## src/rtl/mips_mc_core.sv

```systemverilog
// ---------------------------------------------------------------------------
// mips_mc_core
//   Multicycle MIPS-subset core. Each 32-bit instruction is fetched as
//   BEATS = 32/DATA_W big-endian beats over a DATA_W-wide memory port with a
//   ready handshake, so any number of wait states is tolerated.
//   Supported: LD, ST, R-type (add/sub/and/or/slt), ADDI, BEQ, J, HALT.
//   Every other opcode executes as a NOP. r0 is hardwired to zero.
//
// Parameters
//   DATA_W  datapath / register / memory-beat width (8, 16 or 32)
//   ADDR_W  memory / PC address width in beats (<= DATA_W)
//   REG_AW  register index width, 2**REG_AW registers (<= 5)
//
// Ports
//   clk        in   rising-edge clock
//   reset      in   synchronous, active-high reset
//   mem_rdata  in   read data, valid in the cycle mem_ready=1
//   mem_ready  in   completes the pending read/write request
//   mem_read   out  read request, held until mem_ready
//   mem_write  out  write request, held until mem_ready
//   mem_addr   out  beat address (PC or ALUOut)
//   mem_wdata  out  store data (register B) during a store, else zero
//   halted     out  core stopped on HALT, sticky until reset
// ---------------------------------------------------------------------------
module mips_mc_core #(
    parameter int DATA_W = 8,
    parameter int ADDR_W = 8,
    parameter int REG_AW = 3
) (
    input  logic              clk,
    input  logic              reset,
    input  logic [DATA_W-1:0] mem_rdata,
    input  logic              mem_ready,
    output logic              mem_read,
    output logic              mem_write,
    output logic [ADDR_W-1:0] mem_addr,
    output logic [DATA_W-1:0] mem_wdata,
    output logic              halted
);

    localparam int BEATS   = 32 / DATA_W;
    localparam int BEAT_SH = $clog2(BEATS);
    localparam int NREG    = 2 ** REG_AW;
    localparam int BCW     = 2;             // beat counter width, BEATS <= 4

    localparam logic [5:0] OP_R    = 6'b000000;
    localparam logic [5:0] OP_J    = 6'b000010;
    localparam logic [5:0] OP_BEQ  = 6'b000100;
    localparam logic [5:0] OP_ADDI = 6'b001000;
    localparam logic [5:0] OP_LD   = 6'b100000;
    localparam logic [5:0] OP_ST   = 6'b101000;
    localparam logic [5:0] OP_HALT = 6'b111111;

    localparam logic [5:0] FN_ADD  = 6'b100000;
    localparam logic [5:0] FN_SUB  = 6'b100010;
    localparam logic [5:0] FN_AND  = 6'b100100;
    localparam logic [5:0] FN_OR   = 6'b100101;
    localparam logic [5:0] FN_SLT  = 6'b101010;

    typedef enum logic [3:0] {
        S_FETCH,
        S_DECODE,
        S_MEMADR,
        S_LDRD,
        S_LDWR,
        S_STWR,
        S_RTYPEEX,
        S_RTYPEWR,
        S_ADDIEX,
        S_ADDIWR,
        S_BEQEX,
        S_JEX,
        S_HALT
    } state_t;

    state_t              state_q, state_d;
    logic [ADDR_W-1:0]   pc_q, pc_d;
    logic [31:0]         ir_q, ir_d;
    logic [DATA_W-1:0]   a_q, a_d;
    logic [DATA_W-1:0]   b_q, b_d;
    logic [DATA_W-1:0]   alu_out_q, alu_out_d;
    logic [DATA_W-1:0]   mdr_q, mdr_d;
    logic [BCW-1:0]      beat_q, beat_d;

    logic [DATA_W-1:0]   regs_q [NREG];
    logic [DATA_W-1:0]   regs_d [NREG];
    logic                rf_we;
    logic [REG_AW-1:0]   rf_waddr;
    logic [DATA_W-1:0]   rf_wdata;

    // Instruction fields
    logic [5:0]          opcode;
    logic [5:0]          funct;
    logic [REG_AW-1:0]   rs, rt, rd;
    logic [DATA_W-1:0]   imm_sext;   // sext(imm16) truncated to DATA_W
    logic [DATA_W-1:0]   br_off;     // imm scaled from words to beats
    logic [DATA_W-1:0]   pc_ext;     // PC zero-extended into the ALU
    logic [DATA_W-1:0]   r_result;

    assign opcode   = ir_q[31:26];
    assign funct    = ir_q[5:0];
    assign rs       = ir_q[21 +: REG_AW];
    assign rt       = ir_q[16 +: REG_AW];
    assign rd       = ir_q[11 +: REG_AW];
    assign imm_sext = DATA_W'({{16{ir_q[15]}}, ir_q[15:0]});
    assign br_off   = imm_sext << BEAT_SH;
    assign pc_ext   = DATA_W'(pc_q);

    // -----------------------------------------------------------------------
    // Moore outputs: decoded from state only, so they stay stable while the
    // memory holds off with mem_ready=0.
    // -----------------------------------------------------------------------
    assign mem_read  = (state_q == S_FETCH) || (state_q == S_LDRD);
    assign mem_write = (state_q == S_STWR);
    assign mem_addr  = ((state_q == S_LDRD) || (state_q == S_STWR))
                       ? ADDR_W'(alu_out_q) : pc_q;
    assign mem_wdata = (state_q == S_STWR) ? b_q : '0;
    assign halted    = (state_q == S_HALT);

    // -----------------------------------------------------------------------
    // R-type ALU; unknown funct codes yield zero. slt is a direct signed
    // compare so it cannot be fooled by subtraction overflow.
    // -----------------------------------------------------------------------
    always_comb begin
        r_result = '0;
        case (funct)
            FN_ADD:  r_result = a_q + b_q;
            FN_SUB:  r_result = a_q - b_q;
            FN_AND:  r_result = a_q & b_q;
            FN_OR:   r_result = a_q | b_q;
            FN_SLT:  r_result = ($signed(a_q) < $signed(b_q)) ? DATA_W'(1) : '0;
            default: r_result = '0;
        endcase
    end

    // -----------------------------------------------------------------------
    // Next-state / datapath control
    // -----------------------------------------------------------------------
    always_comb begin
        state_d   = state_q;
        pc_d      = pc_q;
        ir_d      = ir_q;
        alu_out_d = alu_out_q;
        mdr_d     = mdr_q;
        beat_d    = beat_q;
        // A/B track the currently addressed registers every cycle; execute
        // states always follow DECODE, so they see the complete IR.
        a_d       = regs_q[rs];
        b_d       = regs_q[rt];
        rf_we     = 1'b0;
        rf_waddr  = rt;
        rf_wdata  = alu_out_q;

        case (state_q)
            S_FETCH: begin
                if (mem_ready) begin
                    // Beat 0 lands in the most significant slice (big-endian).
                    for (int b = 0; b < BEATS; b++) begin
                        if (beat_q == BCW'(b)) begin
                            ir_d[31 - b*DATA_W -: DATA_W] = mem_rdata;
                        end
                    end
                    pc_d = pc_q + ADDR_W'(1);
                    if (beat_q == BCW'(BEATS - 1)) begin
                        beat_d  = '0;
                        state_d = S_DECODE;
                    end else begin
                        beat_d = beat_q + BCW'(1);
                    end
                end
            end

            S_DECODE: begin
                // Speculative branch target; PC already points past the word.
                alu_out_d = pc_ext + br_off;
                case (opcode)
                    OP_LD, OP_ST: state_d = S_MEMADR;
                    OP_R:         state_d = S_RTYPEEX;
                    OP_BEQ:       state_d = S_BEQEX;
                    OP_J:         state_d = S_JEX;
                    OP_ADDI:      state_d = S_ADDIEX;
                    OP_HALT:      state_d = S_HALT;
                    default:      state_d = S_FETCH;
                endcase
            end

            S_MEMADR: begin
                alu_out_d = a_q + imm_sext;
                state_d   = (opcode == OP_LD) ? S_LDRD : S_STWR;
            end

            S_LDRD: begin
                if (mem_ready) begin
                    mdr_d   = mem_rdata;
                    state_d = S_LDWR;
                end
            end

            S_LDWR: begin
                rf_we    = 1'b1;
                rf_waddr = rt;
                rf_wdata = mdr_q;
                state_d  = S_FETCH;
            end

            S_STWR: begin
                if (mem_ready) begin
                    state_d = S_FETCH;
                end
            end

            S_RTYPEEX: begin
                alu_out_d = r_result;
                state_d   = S_RTYPEWR;
            end

            S_RTYPEWR: begin
                rf_we    = 1'b1;
                rf_waddr = rd;
                rf_wdata = alu_out_q;
                state_d  = S_FETCH;
            end

            S_ADDIEX: begin
                alu_out_d = a_q + imm_sext;
                state_d   = S_ADDIWR;
            end

            S_ADDIWR: begin
                rf_we    = 1'b1;
                rf_waddr = rt;
                rf_wdata = alu_out_q;
                state_d  = S_FETCH;
            end

            S_BEQEX: begin
                if (a_q == b_q) begin
                    pc_d = ADDR_W'(alu_out_q);
                end
                state_d = S_FETCH;
            end

            S_JEX: begin
                // Word target scaled to beats, wrapped into the address space.
                pc_d    = ADDR_W'({6'b000000, ir_q[25:0]} << BEAT_SH);
                state_d = S_FETCH;
            end

            S_HALT: begin
                state_d = S_HALT;
            end

            default: begin
                state_d = S_FETCH;
            end
        endcase
    end

    // -----------------------------------------------------------------------
    // Register file next values; r0 is tied to zero so writes to it vanish.
    // -----------------------------------------------------------------------
    generate
        for (genvar gi = 0; gi < NREG; gi++) begin : g_rf
            if (gi == 0) begin : g_zero
                assign regs_d[gi] = '0;
            end else begin : g_reg
                assign regs_d[gi] = (rf_we && (rf_waddr == REG_AW'(gi)))
                                    ? rf_wdata : regs_q[gi];
            end
        end
    endgenerate

    // -----------------------------------------------------------------------
    // State registers
    // -----------------------------------------------------------------------
    always_ff @(posedge clk) begin
        if (reset) begin
            state_q   <= S_FETCH;
            pc_q      <= '0;
            ir_q      <= '0;
            a_q       <= '0;
            b_q       <= '0;
            alu_out_q <= '0;
            mdr_q     <= '0;
            beat_q    <= '0;
            for (int i = 0; i < NREG; i++) begin
                regs_q[i] <= '0;
            end
        end else begin
            state_q   <= state_d;
            pc_q      <= pc_d;
            ir_q      <= ir_d;
            a_q       <= a_d;
            b_q       <= b_d;
            alu_out_q <= alu_out_d;
            mdr_q     <= mdr_d;
            beat_q    <= beat_d;
            regs_q    <= regs_d;
        end
    end

endmodule
```

## config.mk

```make
export PLATFORM = asap7
export DESIGN_NAME = mips_mc_core
export DESIGN_NICKNAME = d
export VERILOG_FILES = /design/src/rtl/mips_mc_core.sv
export SDC_FILE = /design/constraint.sdc
export NUM_CORES = 1
export LEC_CHECK = 0
export ABC_AREA = 1
export BUFFER_PORTS_ARGS = -buffer_cell BUFx2_ASAP7_75t_R
export CORE_MARGIN = 1
export CORE_UTILIZATION = 50
export CORNER = BC
export CTS_CLUSTER_DIAMETER = 15
export DETAILED_ROUTE_END_ITERATION = 6
export PLACE_DENSITY = 0.74
export SYNTH_ARGS = -nofsm -noshare
export SYNTH_HDL_FRONTEND = slang
export SYNTH_SLANG_ARGS = --single-unit
```

## constraint.sdc

```tcl
# times in ps, capacitances in fF
create_clock -name clk -period 270 [get_ports clk]
set_input_delay 40.5 -clock clk [delete_from_list [all_inputs] [get_ports clk]]
set_output_delay 40.5 -clock clk [all_outputs]
set_load 3 [all_outputs]
```

==> results.md, run 1 <==
- Outcome: finished clean
- Global-route wire length before repair: 4.05 mm
- Top delay family on crit path: simple AND/OR/NAND/NOR gates
- Placed cell count: 1116
- Worst reg2reg endpoint: alu_out_q[7]$_SDFFE_PP0P_
- H-tree depth: 4
- Clock skew: 4.96 ps
- Crit path DAT: 225 ps
- Vias/cell: 7.66
- Final setup viols: 0
- IO Count: 30
- Total CTS buffers: 17
- Synthesized area: 119 µm²
- Worst-skew pair later-pin latency: 62 ps
- Sequential area share after synthesis: 0.306
- XOR/XNOR Fraction of Synth Area: 0.0337
- DR vias: 8926
- Bufs and invs on worst path: 3
- Layout cell share with drive strength beyond 1: 0.305
- Post-route cell area: 132 µm²
- Port buffer count: 29
- R2r startpoint: ir_q[0]$_SDFFE_PP0P_
- Crit Path Max Fanout: 8
- Layout Cells excl Fill: 1165
- R2R Setup Slk: 9 ps
- Post-synth ARST share: 0
- Max-Cap Viols: 0
- Overall Global Routing Usage: 0.104
- Clk pin slew, worst setup/hold paths: 13 ps
- Slew Viols, Final: 0
- Vias in the first global route: 7823
- Largest net degree at the start of global routing: 70
- DR pass1 iterations: 4
- Critical path class: reg -> out
- Residual DRC: 0
- Main synth FF type: DFFHQNx1
- Die area: 304 µm²
- Crit-path most repeated cell: BUFx3
- Yosys cell types: 41
- Syn-to-layout area delta: 11.3%
- Post-DP HPWL: 1.95 mm
- Die height: 17.4 µm
- Min-Delay Path Class: in -> reg
- Max stage delay on crit path: 40 ps
- Overflow after GRT: 0
- Largest family of logic cells by synthesized area: compound AO/OA/AOI/OAI gates
- Routed WL per cell: 2.25 µm
- CP Capture Type: primary output
- Fillers: 1194
- Hold Crit Depth: 2
- Period utilisation layout: 0.984
- Core Area: 233 µm²
- Adder-cell share of the synthesized area: 0.0227
- Initial Util: 0.511
- Clock period minus worst slack: 266 ps
- Rows: 56
- Worst EP required: 230 ps
- Most common cell after layout, fill and taps aside: AO21x1
- Final Hold Fails: 0
- Tightest Pin Transition: 191 ps
- # hold bufs at CTS: 0
- Root Driver: BUFx4
- Area post-placement: 124 µm²
- # clock sinks: 125
- Commonest non-fill, non-tap cells in the layout: AO21x1, DFFHQNx1, NAND2x1
- Fmax: 3760 MHz
- Post-synthesis compound-gate area fraction: 0.371
- FF-to-FF path depth: 11
- Slowest cell on crit path: DFFHQNx1
- Critical path, cell by cell: BUFx3 > AND2x4 > AND2x4 > NOR2x2 > BUFx3 > AOI21x1 > BUFx3
- Clk buf depth: 2
- Avg Cell Area, Syn: 0.120 µm²
- Simple-gate share of the synthesized area: 0.189
- Synth top area cells: DFFHQNx1, AO21x1, AOI21x1
- DIE WIDTH: 17.4 µm
- Synth top area share: 0.306
- Worst slew margin: 0.403
- Min-Delay Endpoint: mdr_q[1]$_SDFFE_PP0P_
- Post-Synthesis Net Count: 1011
- Final ANT Viol Nets: 0
- Antenna diode count: 0
- Leakage: 0.0904 µW
- P per Cell Area: 25800 nW/µm²
- Mapped Cells: 990
- Maximum vdd ir drop: 10.8 mV
- Net count, final: 1061
- Flops & latches, synth: 125
- RSZ-0062 raised after global routing: true
- Yosys warns: 1
- RePlAce Congestion: 0.605
- Final wirelength: 2.62 mm
- Critical hold path startpoint: mem_rdata[1]
- Element type at the critical path start: register
- Leading area contributor after synthesis: DFFHQNx1
- CTS tree: done
- DR iter-0 viols: 261
-- where the power goes --
group | switching, µW | internal (µW) | total (µW) | leakage (µW)
Combinational | 804 | 622 | 1430 | 0.0631
Clock | 325 | 682 | 1010 | 0.00659
Sequential | 124 | 866 | 989 | 0.0208
Total | 1250 | 2170 | 3420 | 0.0904
-- state kept, by name, indices dropped and copies added, names as in the netlist --
signal / count
mdr_q: 8
a_q: 8
b_q: 8
regs_q: 56
alu_out_q: 8
pc_ext: 8
beat_q: 2
ir_q: 23
state_q: 4
-- cell type report --
type                    count  area, µm²  share of cell area
flip-flops and latches    125       36.5               0.276
multi-input cells         700       73.7               0.556
inverters                 117       5.50              0.0415
clock inverters             5      0.525             0.00396
well taps                 112       3.27              0.0247
clock buffers              27       6.33              0.0478
repair buffers             79       6.59              0.0498
-- through the flow --
| step | util | power [µW] | hold WS, ps | setup TNS [ps] | setup slack (ps) |
|---|---|---|---|---|---|
| 6_report | 0.569 | 3420 | 2.70 | 0 | 4.32 |
| 5_1_grt | 0.569 | 3510 | 1.39 | -2.36 | -0.894 |
| 4_1_cts | 0.565 | 3390 | 3.12 | 0 | 0.732 |
| 3_5_place_dp | 0.531 | 2380 | 36.3 | 0 | 6.64 |
| 3_3_place_gp | 0.531 | 2370 | 35.8 | 0 | 9.85 |
| 2_1_floorplan | - | 2200 | 35.1 | -3.02 | -3.02 |
-- cells by family after synthesis --
group / count (synthesis)
AO/OA/AOI/OAI: 424
adder cells (fa/ha/maj): 15
flip-flops: 125
XOR/XNOR: 25
AND/OR/NAND/NOR: 235
buffers and inverters: 166
-- how the worst max path moves through the flow --
stage	start	to	depth (start not counted)
floorplan	a_q[1]$_SDFF_PP0_	alu_out_q[7]$_SDFFE_PP0P_	12
global placement	ir_q[0]$_SDFFE_PP0P_	alu_out_q[7]$_SDFFE_PP0P_	11
detailed placement	ir_q[0]$_SDFFE_PP0P_	alu_out_q[7]$_SDFFE_PP0P_	11
CTS	state_q[3]$_SDFFE_PP0P_	mem_addr[7]	7
global route	state_q[3]$_SDFFE_PP0P_	mem_addr[5]	7
finish	state_q[3]$_SDFFE_PP0P_	mem_addr[7]	7
-- Yosys cell counts, drive strengths merged, types with 15 or more instances --
cell / number
AND3: 23
AND2: 28
NAND2: 108
OAI21: 29
NOR2: 55
AO21: 180
OA211: 52
DFFHQN: 125
AOI21: 86
INV: 117
OA21: 55
BUF: 49
XOR2: 15
-- timing repair --
action,4_1_cts,5_1_grt
endpoints found under the setup margin,16,8
gates resized for setup,8,3
setup buffers,6,10
pin swaps,2,1
endpoints found under the hold margin,0,0
gates cloned,1,0
-- per-layer routing --
layer | up-vias | GRT usage | wire [µm]
M7 | - | 0 | 0
M6 | 0 | 0 | 1
M1 | 3470 | - | -
M5 | 2 | 0.0172 | 39
M2 | 4841 | 0.258 | 1030
M3 | 573 | 0.209 | 1290
M4 | 40 | 0.0215 | 259
Note: power is estimated with default switching activity, not from simulation.
==> run 2: changes to the inputs <==
--- a/config.mk
+++ b/config.mk
@@ -7,7 +7,7 @@
 export LEC_CHECK = 0
 export ABC_AREA = 1
 export BUFFER_PORTS_ARGS = -buffer_cell BUFx2_ASAP7_75t_R
-export CORE_MARGIN = 1
+export CORE_MARGIN = 1.5
 export CORE_UTILIZATION = 50
 export CORNER = BC
 export CTS_CLUSTER_DIAMETER = 15
==> constraint.sdc (replaced) <==
# times in ps, capacitances in fF
create_clock -name clk -period 270 [get_ports clk]
set_input_delay 40.5 -clock clk [delete_from_list [all_inputs] [get_ports clk]]
set_output_delay 40.5 -clock clk [all_outputs]
set_load 0.5 [all_outputs]
==> results.md, run 2 (synthesis gave the netlist of run 1 again) <==
- Outcome: finished clean
- Crit path DAT: 222 ps
- Core Area: 233 µm²
- Initial Util: 0.511
- Worst-skew pair later-pin latency: 63 ps
- Critical path class: reg -> out
- Vias in the first global route: 7815
- Clock skew: 5.63 ps
- Place WS: 8.29 ps
- Layout Cells excl Fill: 1157
- Crit Path Max Fanout: 8
- Combinational fraction of design power: 0.433
- Max reg flops: 56
- Sequential share of power: 0.313
- DIE WIDTH: 18.4 µm
- Post-DP HPWL: 1.96 mm
- Global-route wire length before repair: 4.01 mm
- Maximum vdd ir drop: 11.5 mV
- Die height: 18.4 µm
- Layout cell share with drive strength beyond 1: 0.300
- Clk pin slew, worst setup/hold paths: 14 ps
- Total CTS buffers: 17
- M3 routed WL: 1.27 mm
- Final ANT Viol Nets: 0
- Final wirelength: 2.58 mm
- Die area: 340 µm²
- Most common cell after layout, fill and taps aside: AO21x1
- P per Cell Area: 24200 nW/µm²
- Tightest Pin Transition: 146 ps
- Slew Viols, Final: 0
- Placed cell count: 1116
- Max-Cap Viols: 0
- Overall Global Routing Usage: 0.0908
- Top reg by flops: regs_q
- P_sw: 1240 µW
- Routed WL per cell: 2.23 µm
- Overflow after GRT: 0
- Routed M4 length: 244 µm
- Worst Setup SP: state_q[2]$_SDFFE_PP0P_
- DR pass1 iterations: 4
- Root Driver: BUFx4
- RSZ-0062 raised after global routing: false
- H-tree depth: 4
- Fillers: 1186
- Syn-to-layout area delta: 9.96%
- RePlAce Congestion: 0.583
- Setup slack after layout: 7.94 ps
- Residual DRC: 0
- R2r startpoint: ir_q[0]$_SDFFE_PP0P_
- Largest net degree at the start of global routing: 70
- Clock group share of total power: 0.254
- Net count, final: 1054
- Final Hold Fails: 0
- DR vias: 8861
- Clk buf depth: 2
- Final setup viols: 0
- CTS tree: done
- Clock period minus worst slack: 262 ps
- Period utilisation layout: 0.971
- Antenna diode count: 0
- Leakage: 0.0876 µW
- Worst slew margin: 0.545
- Min-Delay Path Class: in -> reg
- Critical hold path startpoint: mem_rdata[3]
- IO Count: 30
- Port buffer count: 29
- CP Capture Type: primary output
- # clock sinks: 125
- Element type at the critical path start: register
- P_int: 1930 µW
- Rows: 56
- DR iter-0 viols: 243
- Worst EP required: 230 ps
- Largest regs: regs_q: 56 flops, ir_q: 23 flops
- Wire length on M2: 1.03 mm
- Switching share of power: 0.392
- Vias/cell: 7.66
- Finished Core Util: 0.562
- Commonest non-fill, non-tap cells in the layout: AO21x1, DFFHQNx1, NAND2x1
- Fmax: 3820 MHz
## run 2: changes by cell type in the layout (fill, tap and decap cells not counted), moves of 2 or more
| cell | previous run | this run |
|---|---|---|
| BUFx2 | 27 | 31 |
| BUFx24 | 5 | 1 |
| BUFx3 | 52 | 40 |
| BUFx4f | 2 | 0 |
| CKINVDCx6p67 | 0 | 2 |
| INVx3 | 3 | 6 |
| INVx5 | 1 | 5 |
| INVx6 | 3 | 1 |
## run 2: what timing repair did
item / 4_1_cts / 5_1_grt
setup buffers: 3 / 4
endpoints found under the setup margin: 16 / 8
hold endpoints to repair: 2 / 0
hold buffers: 2 / 0
cloned: 1 / 0
gates resized for setup: 7 / 3
pin swaps: 2 / 1
## run 2: metrics by stage
stage,TNS (ps),instance area [µm²],hold WS [ps],total power [µW]
6_report,0,131,2.86,3160
5_1_grt,0,131,0.484,3250
4_1_cts,0,130,0.440,3150
3_5_place_dp,0,124,36.3,2350
3_3_place_gp,0,124,35.8,2350
2_1_floorplan,-3.02,119,35.1,2180
## run 2: power by group through the flow
stage	clock [µW]	sequential, µW	combinational [µW]
detailed placement	0	1010	1340
CTS	806	989	1360
floorplan	0	976	1200
finish	804	990	1370
global route	829	996	1420
global placement	0	1010	1340
## run 2: cell type report
cell class | instances | area (µm²) | area share
sequential | 125 | 36.5 | 0.279
multi-input combinational | 700 | 73.7 | 0.564
inverter | 117 | 5.51 | 0.0421
clock buffer | 19 | 4.04 | 0.0309
clock inverter | 12 | 1.87 | 0.0143
timing repair buffer | 72 | 5.90 | 0.0451
tap | 112 | 3.27 | 0.0250
## run 2: worst max-delay path, stage by stage, from the launching register on
cell and delay [ps]:
DFFHQNx2 51, AND2x4 22, AND2x4 21, NOR2x2 20, NOR2x1 11, AO21x1 17
BUFx2 13
## run 2: per-layer routing
metal,vias to the layer above,GRT usage,part of all wire
M4,35,0.0194,0.095
M7,-,0,0
M2,4863,0.224,0.40
M5,0,0.0149,0.012
M6,0,0,0
M1,3455,-,-
M3,508,0.182,0.49
## run 2: path summary, 6_finish.rpt
path / slack (ps) / depth (start not counted) / to
worst max-delay path: 8 / 6 / mem_addr[4]
worst min-delay path: 3 / 2 / ir_q[27]$_SDFFE_PP0P_
worst max register to register: 9 / 11 / alu_out_q[7]$_SDFFE_PP0P_
worst min register to register: 36 / 1 / regs_q[36]$_SDFFE_PP0P_
==> run 3: changes to the inputs <==
--- a/config.mk
+++ b/config.mk
@@ -8,11 +8,11 @@
 export ABC_AREA = 1
 export BUFFER_PORTS_ARGS = -buffer_cell BUFx2_ASAP7_75t_R
 export CORE_MARGIN = 1.5
-export CORE_UTILIZATION = 50
+export CORE_UTILIZATION = 45
 export CORNER = BC
 export CTS_CLUSTER_DIAMETER = 15
 export DETAILED_ROUTE_END_ITERATION = 6
-export PLACE_DENSITY = 0.74
+export PLACE_DENSITY = 0.68
 export SYNTH_ARGS = -nofsm -noshare
 export SYNTH_HDL_FRONTEND = slang
 export SYNTH_SLANG_ARGS = --single-unit
==> results.md, run 3 (synthesis gave the netlist of run 1 again) <==
- Place WS: 8.34 ps
- Rows: 59
- Worst EP required: 230 ps
- Clk pin slew, worst setup/hold paths: 12 ps
- Root Driver: BUFx4
- Clk buf depth: 2
- Leakage: 0.0891 µW
- Max-Cap Viols: 0
- Total CTS buffers: 17
- Worst-skew pair later-pin latency: 63 ps
- Fmax: 3790 MHz
- P_int: 2080 µW
- Setup slack after layout: 6.04 ps
- Final setup viols: 0
- Final Hold Fails: 0
- Layout cell share with drive strength beyond 1: 0.305
- Min-Delay Path Class: in -> reg
- Max reg flops: 56
- Most common cell after layout, fill and taps aside: AO21x1
- Port buffer count: 29
- Vias/cell: 7.65
- Finished Core Util: 0.512
- Period utilisation layout: 0.978
- Post-DP HPWL: 2.03 mm
- Vias in the first global route: 7878
- Element type at the critical path start: register
- Setup TNS: 0 ps
- Slew Viols, Final: 0
- Sequential share of power: 0.296
- CP Capture Type: primary output
- # clock sinks: 125
- Critical path class: reg -> out
- Switching share of power: 0.373
- DR vias: 8942
- Final ANT Viol Nets: 0
- Tightest Pin Transition: 131 ps
- Overall Global Routing Usage: 0.0890
- RePlAce Congestion: 0.602
- Residual DRC: 0
- Die area: 371 µm²
- IO Count: 30
- Clock group share of total power: 0.282
- Final wirelength: 2.74 mm
- Total power: 3320 µW
- Largest net degree at the start of global routing: 70
- Net count, final: 1059
- Die height: 19.3 µm
- DR iter-0 viols: 219
- Initial Util: 0.461
- Max Used Layer: M5
- Antenna diode count: 0
- Commonest non-fill, non-tap cells in the layout: AO21x1, DFFHQNx1, NAND2x1
- DIE WIDTH: 19.3 µm
- Largest regs: regs_q: 56 flops, ir_q: 23 flops
- Crit Path Max Fanout: 10
- Clock period minus worst slack: 264 ps
- Clock skew: 6.03 ps
- P per Cell Area: 25100 nW/µm²
- Overflow after GRT: 0
- H-tree depth: 4
- Combinational fraction of design power: 0.422
- Crit path DAT: 223 ps
- Wire length on M2: 1.10 mm
- Routed WL per cell: 2.35 µm
- P_sw: 1240 µW
- Global-route wire length before repair: 4.19 mm
- CTS tree: done
- Outcome: finished clean
- Routed M4 length: 224 µm
- Top reg by flops: regs_q
- DR pass1 iterations: 4
- M3 routed WL: 1.38 mm
- Maximum vdd ir drop: 12.2 mV
- Worst slew margin: 0.591
- Core Area: 258 µm²
- Syn-to-layout area delta: 11.1%
run 3: changes by cell type in the layout (fill, tap and decap cells not counted):
cell / delta
BUFx12: +2
BUFx2: +5
BUFx24: +2
BUFx3: +2
BUFx4f: +1
CKINVDCx5p33: +1
CKINVDCx6p67: -2
DFFHQNx1: -1
DFFHQNx2: +1
INVx3: -2
INVx5: -3
run 3: area by class of cell:
| class | instances | area, µm² |
|---|---|---|
| multi-input cells | 700 | 73.7 |
| fillers | 1328 | 126 |
| repair buffers | 77 | 6.30 |
| inverters | 117 | 5.51 |
| flip-flops and latches | 125 | 36.5 |
| clock buffers | 26 | 5.64 |
| clock inverters | 6 | 1.04 |
| well taps | 118 | 3.44 |
run 3: metal layers:
layer  up-vias  track usage
M7           -            0
M6           0            0
M5           0       0.0140
M4          34       0.0187
M3         525        0.182
M2        4916        0.216
M1        3467            -
run 3: repair_timing:
item                       4_1_cts  5_1_grt
hold buffers                     0        5
gates cloned                     1        0
setup buffers                    5        4
setup endpoints to repair       16        8
pin swaps                        1        2
gates resized for setup          8        3
hold endpoints to repair         0        6
run 3: final timing paths:
kind	cells after the start	to	slack, ps	startpoint
worst max-delay path	7	mem_addr[7]	6	state_q[2]$_SDFFE_PP0P_
worst max register to register	11	alu_out_q[7]$_SDFFE_PP0P_	10	ir_q[0]$_SDFFE_PP0P_
worst min-delay path	2	ir_q[16]$_SDFFE_PP0P_	5	mem_rdata[0]
worst min register to register	1	regs_q[39]$_SDFFE_PP0P_	36	regs_q[39]$_SDFFE_PP0P_
run 3: power groups by stage:
stage	clock network [µW]	registers (µW)	logic, µW
after CTS	936	982	1380
after floorplan	0	976	1200
after global routing	960	988	1450
after detailed placement	0	1000	1360
final	935	984	1400
after global placement	0	1010	1350
run 3: metrics by stage:
step | cells | hold slack [ps] | cell area [µm²]
3_5_place_dp | 1122 | 36.2 | 124
2_1_floorplan | 990 | 35.1 | 119
4_1_cts | 1160 | 1.63 | 131
6_report | 1169 | 5.10 | 132
3_3_place_gp | 1122 | 36.0 | 124
5_1_grt | 1169 | 1.74 | 132
run 3: critical path, cell delays in order (launching register included):
cell and delay (ps):
DFFHQNx2 45, BUFx3 18, NOR2x2 9, AND3x4 24
BUFx3 21, OA21x2 21, AOI21x1 7, BUFx2 16
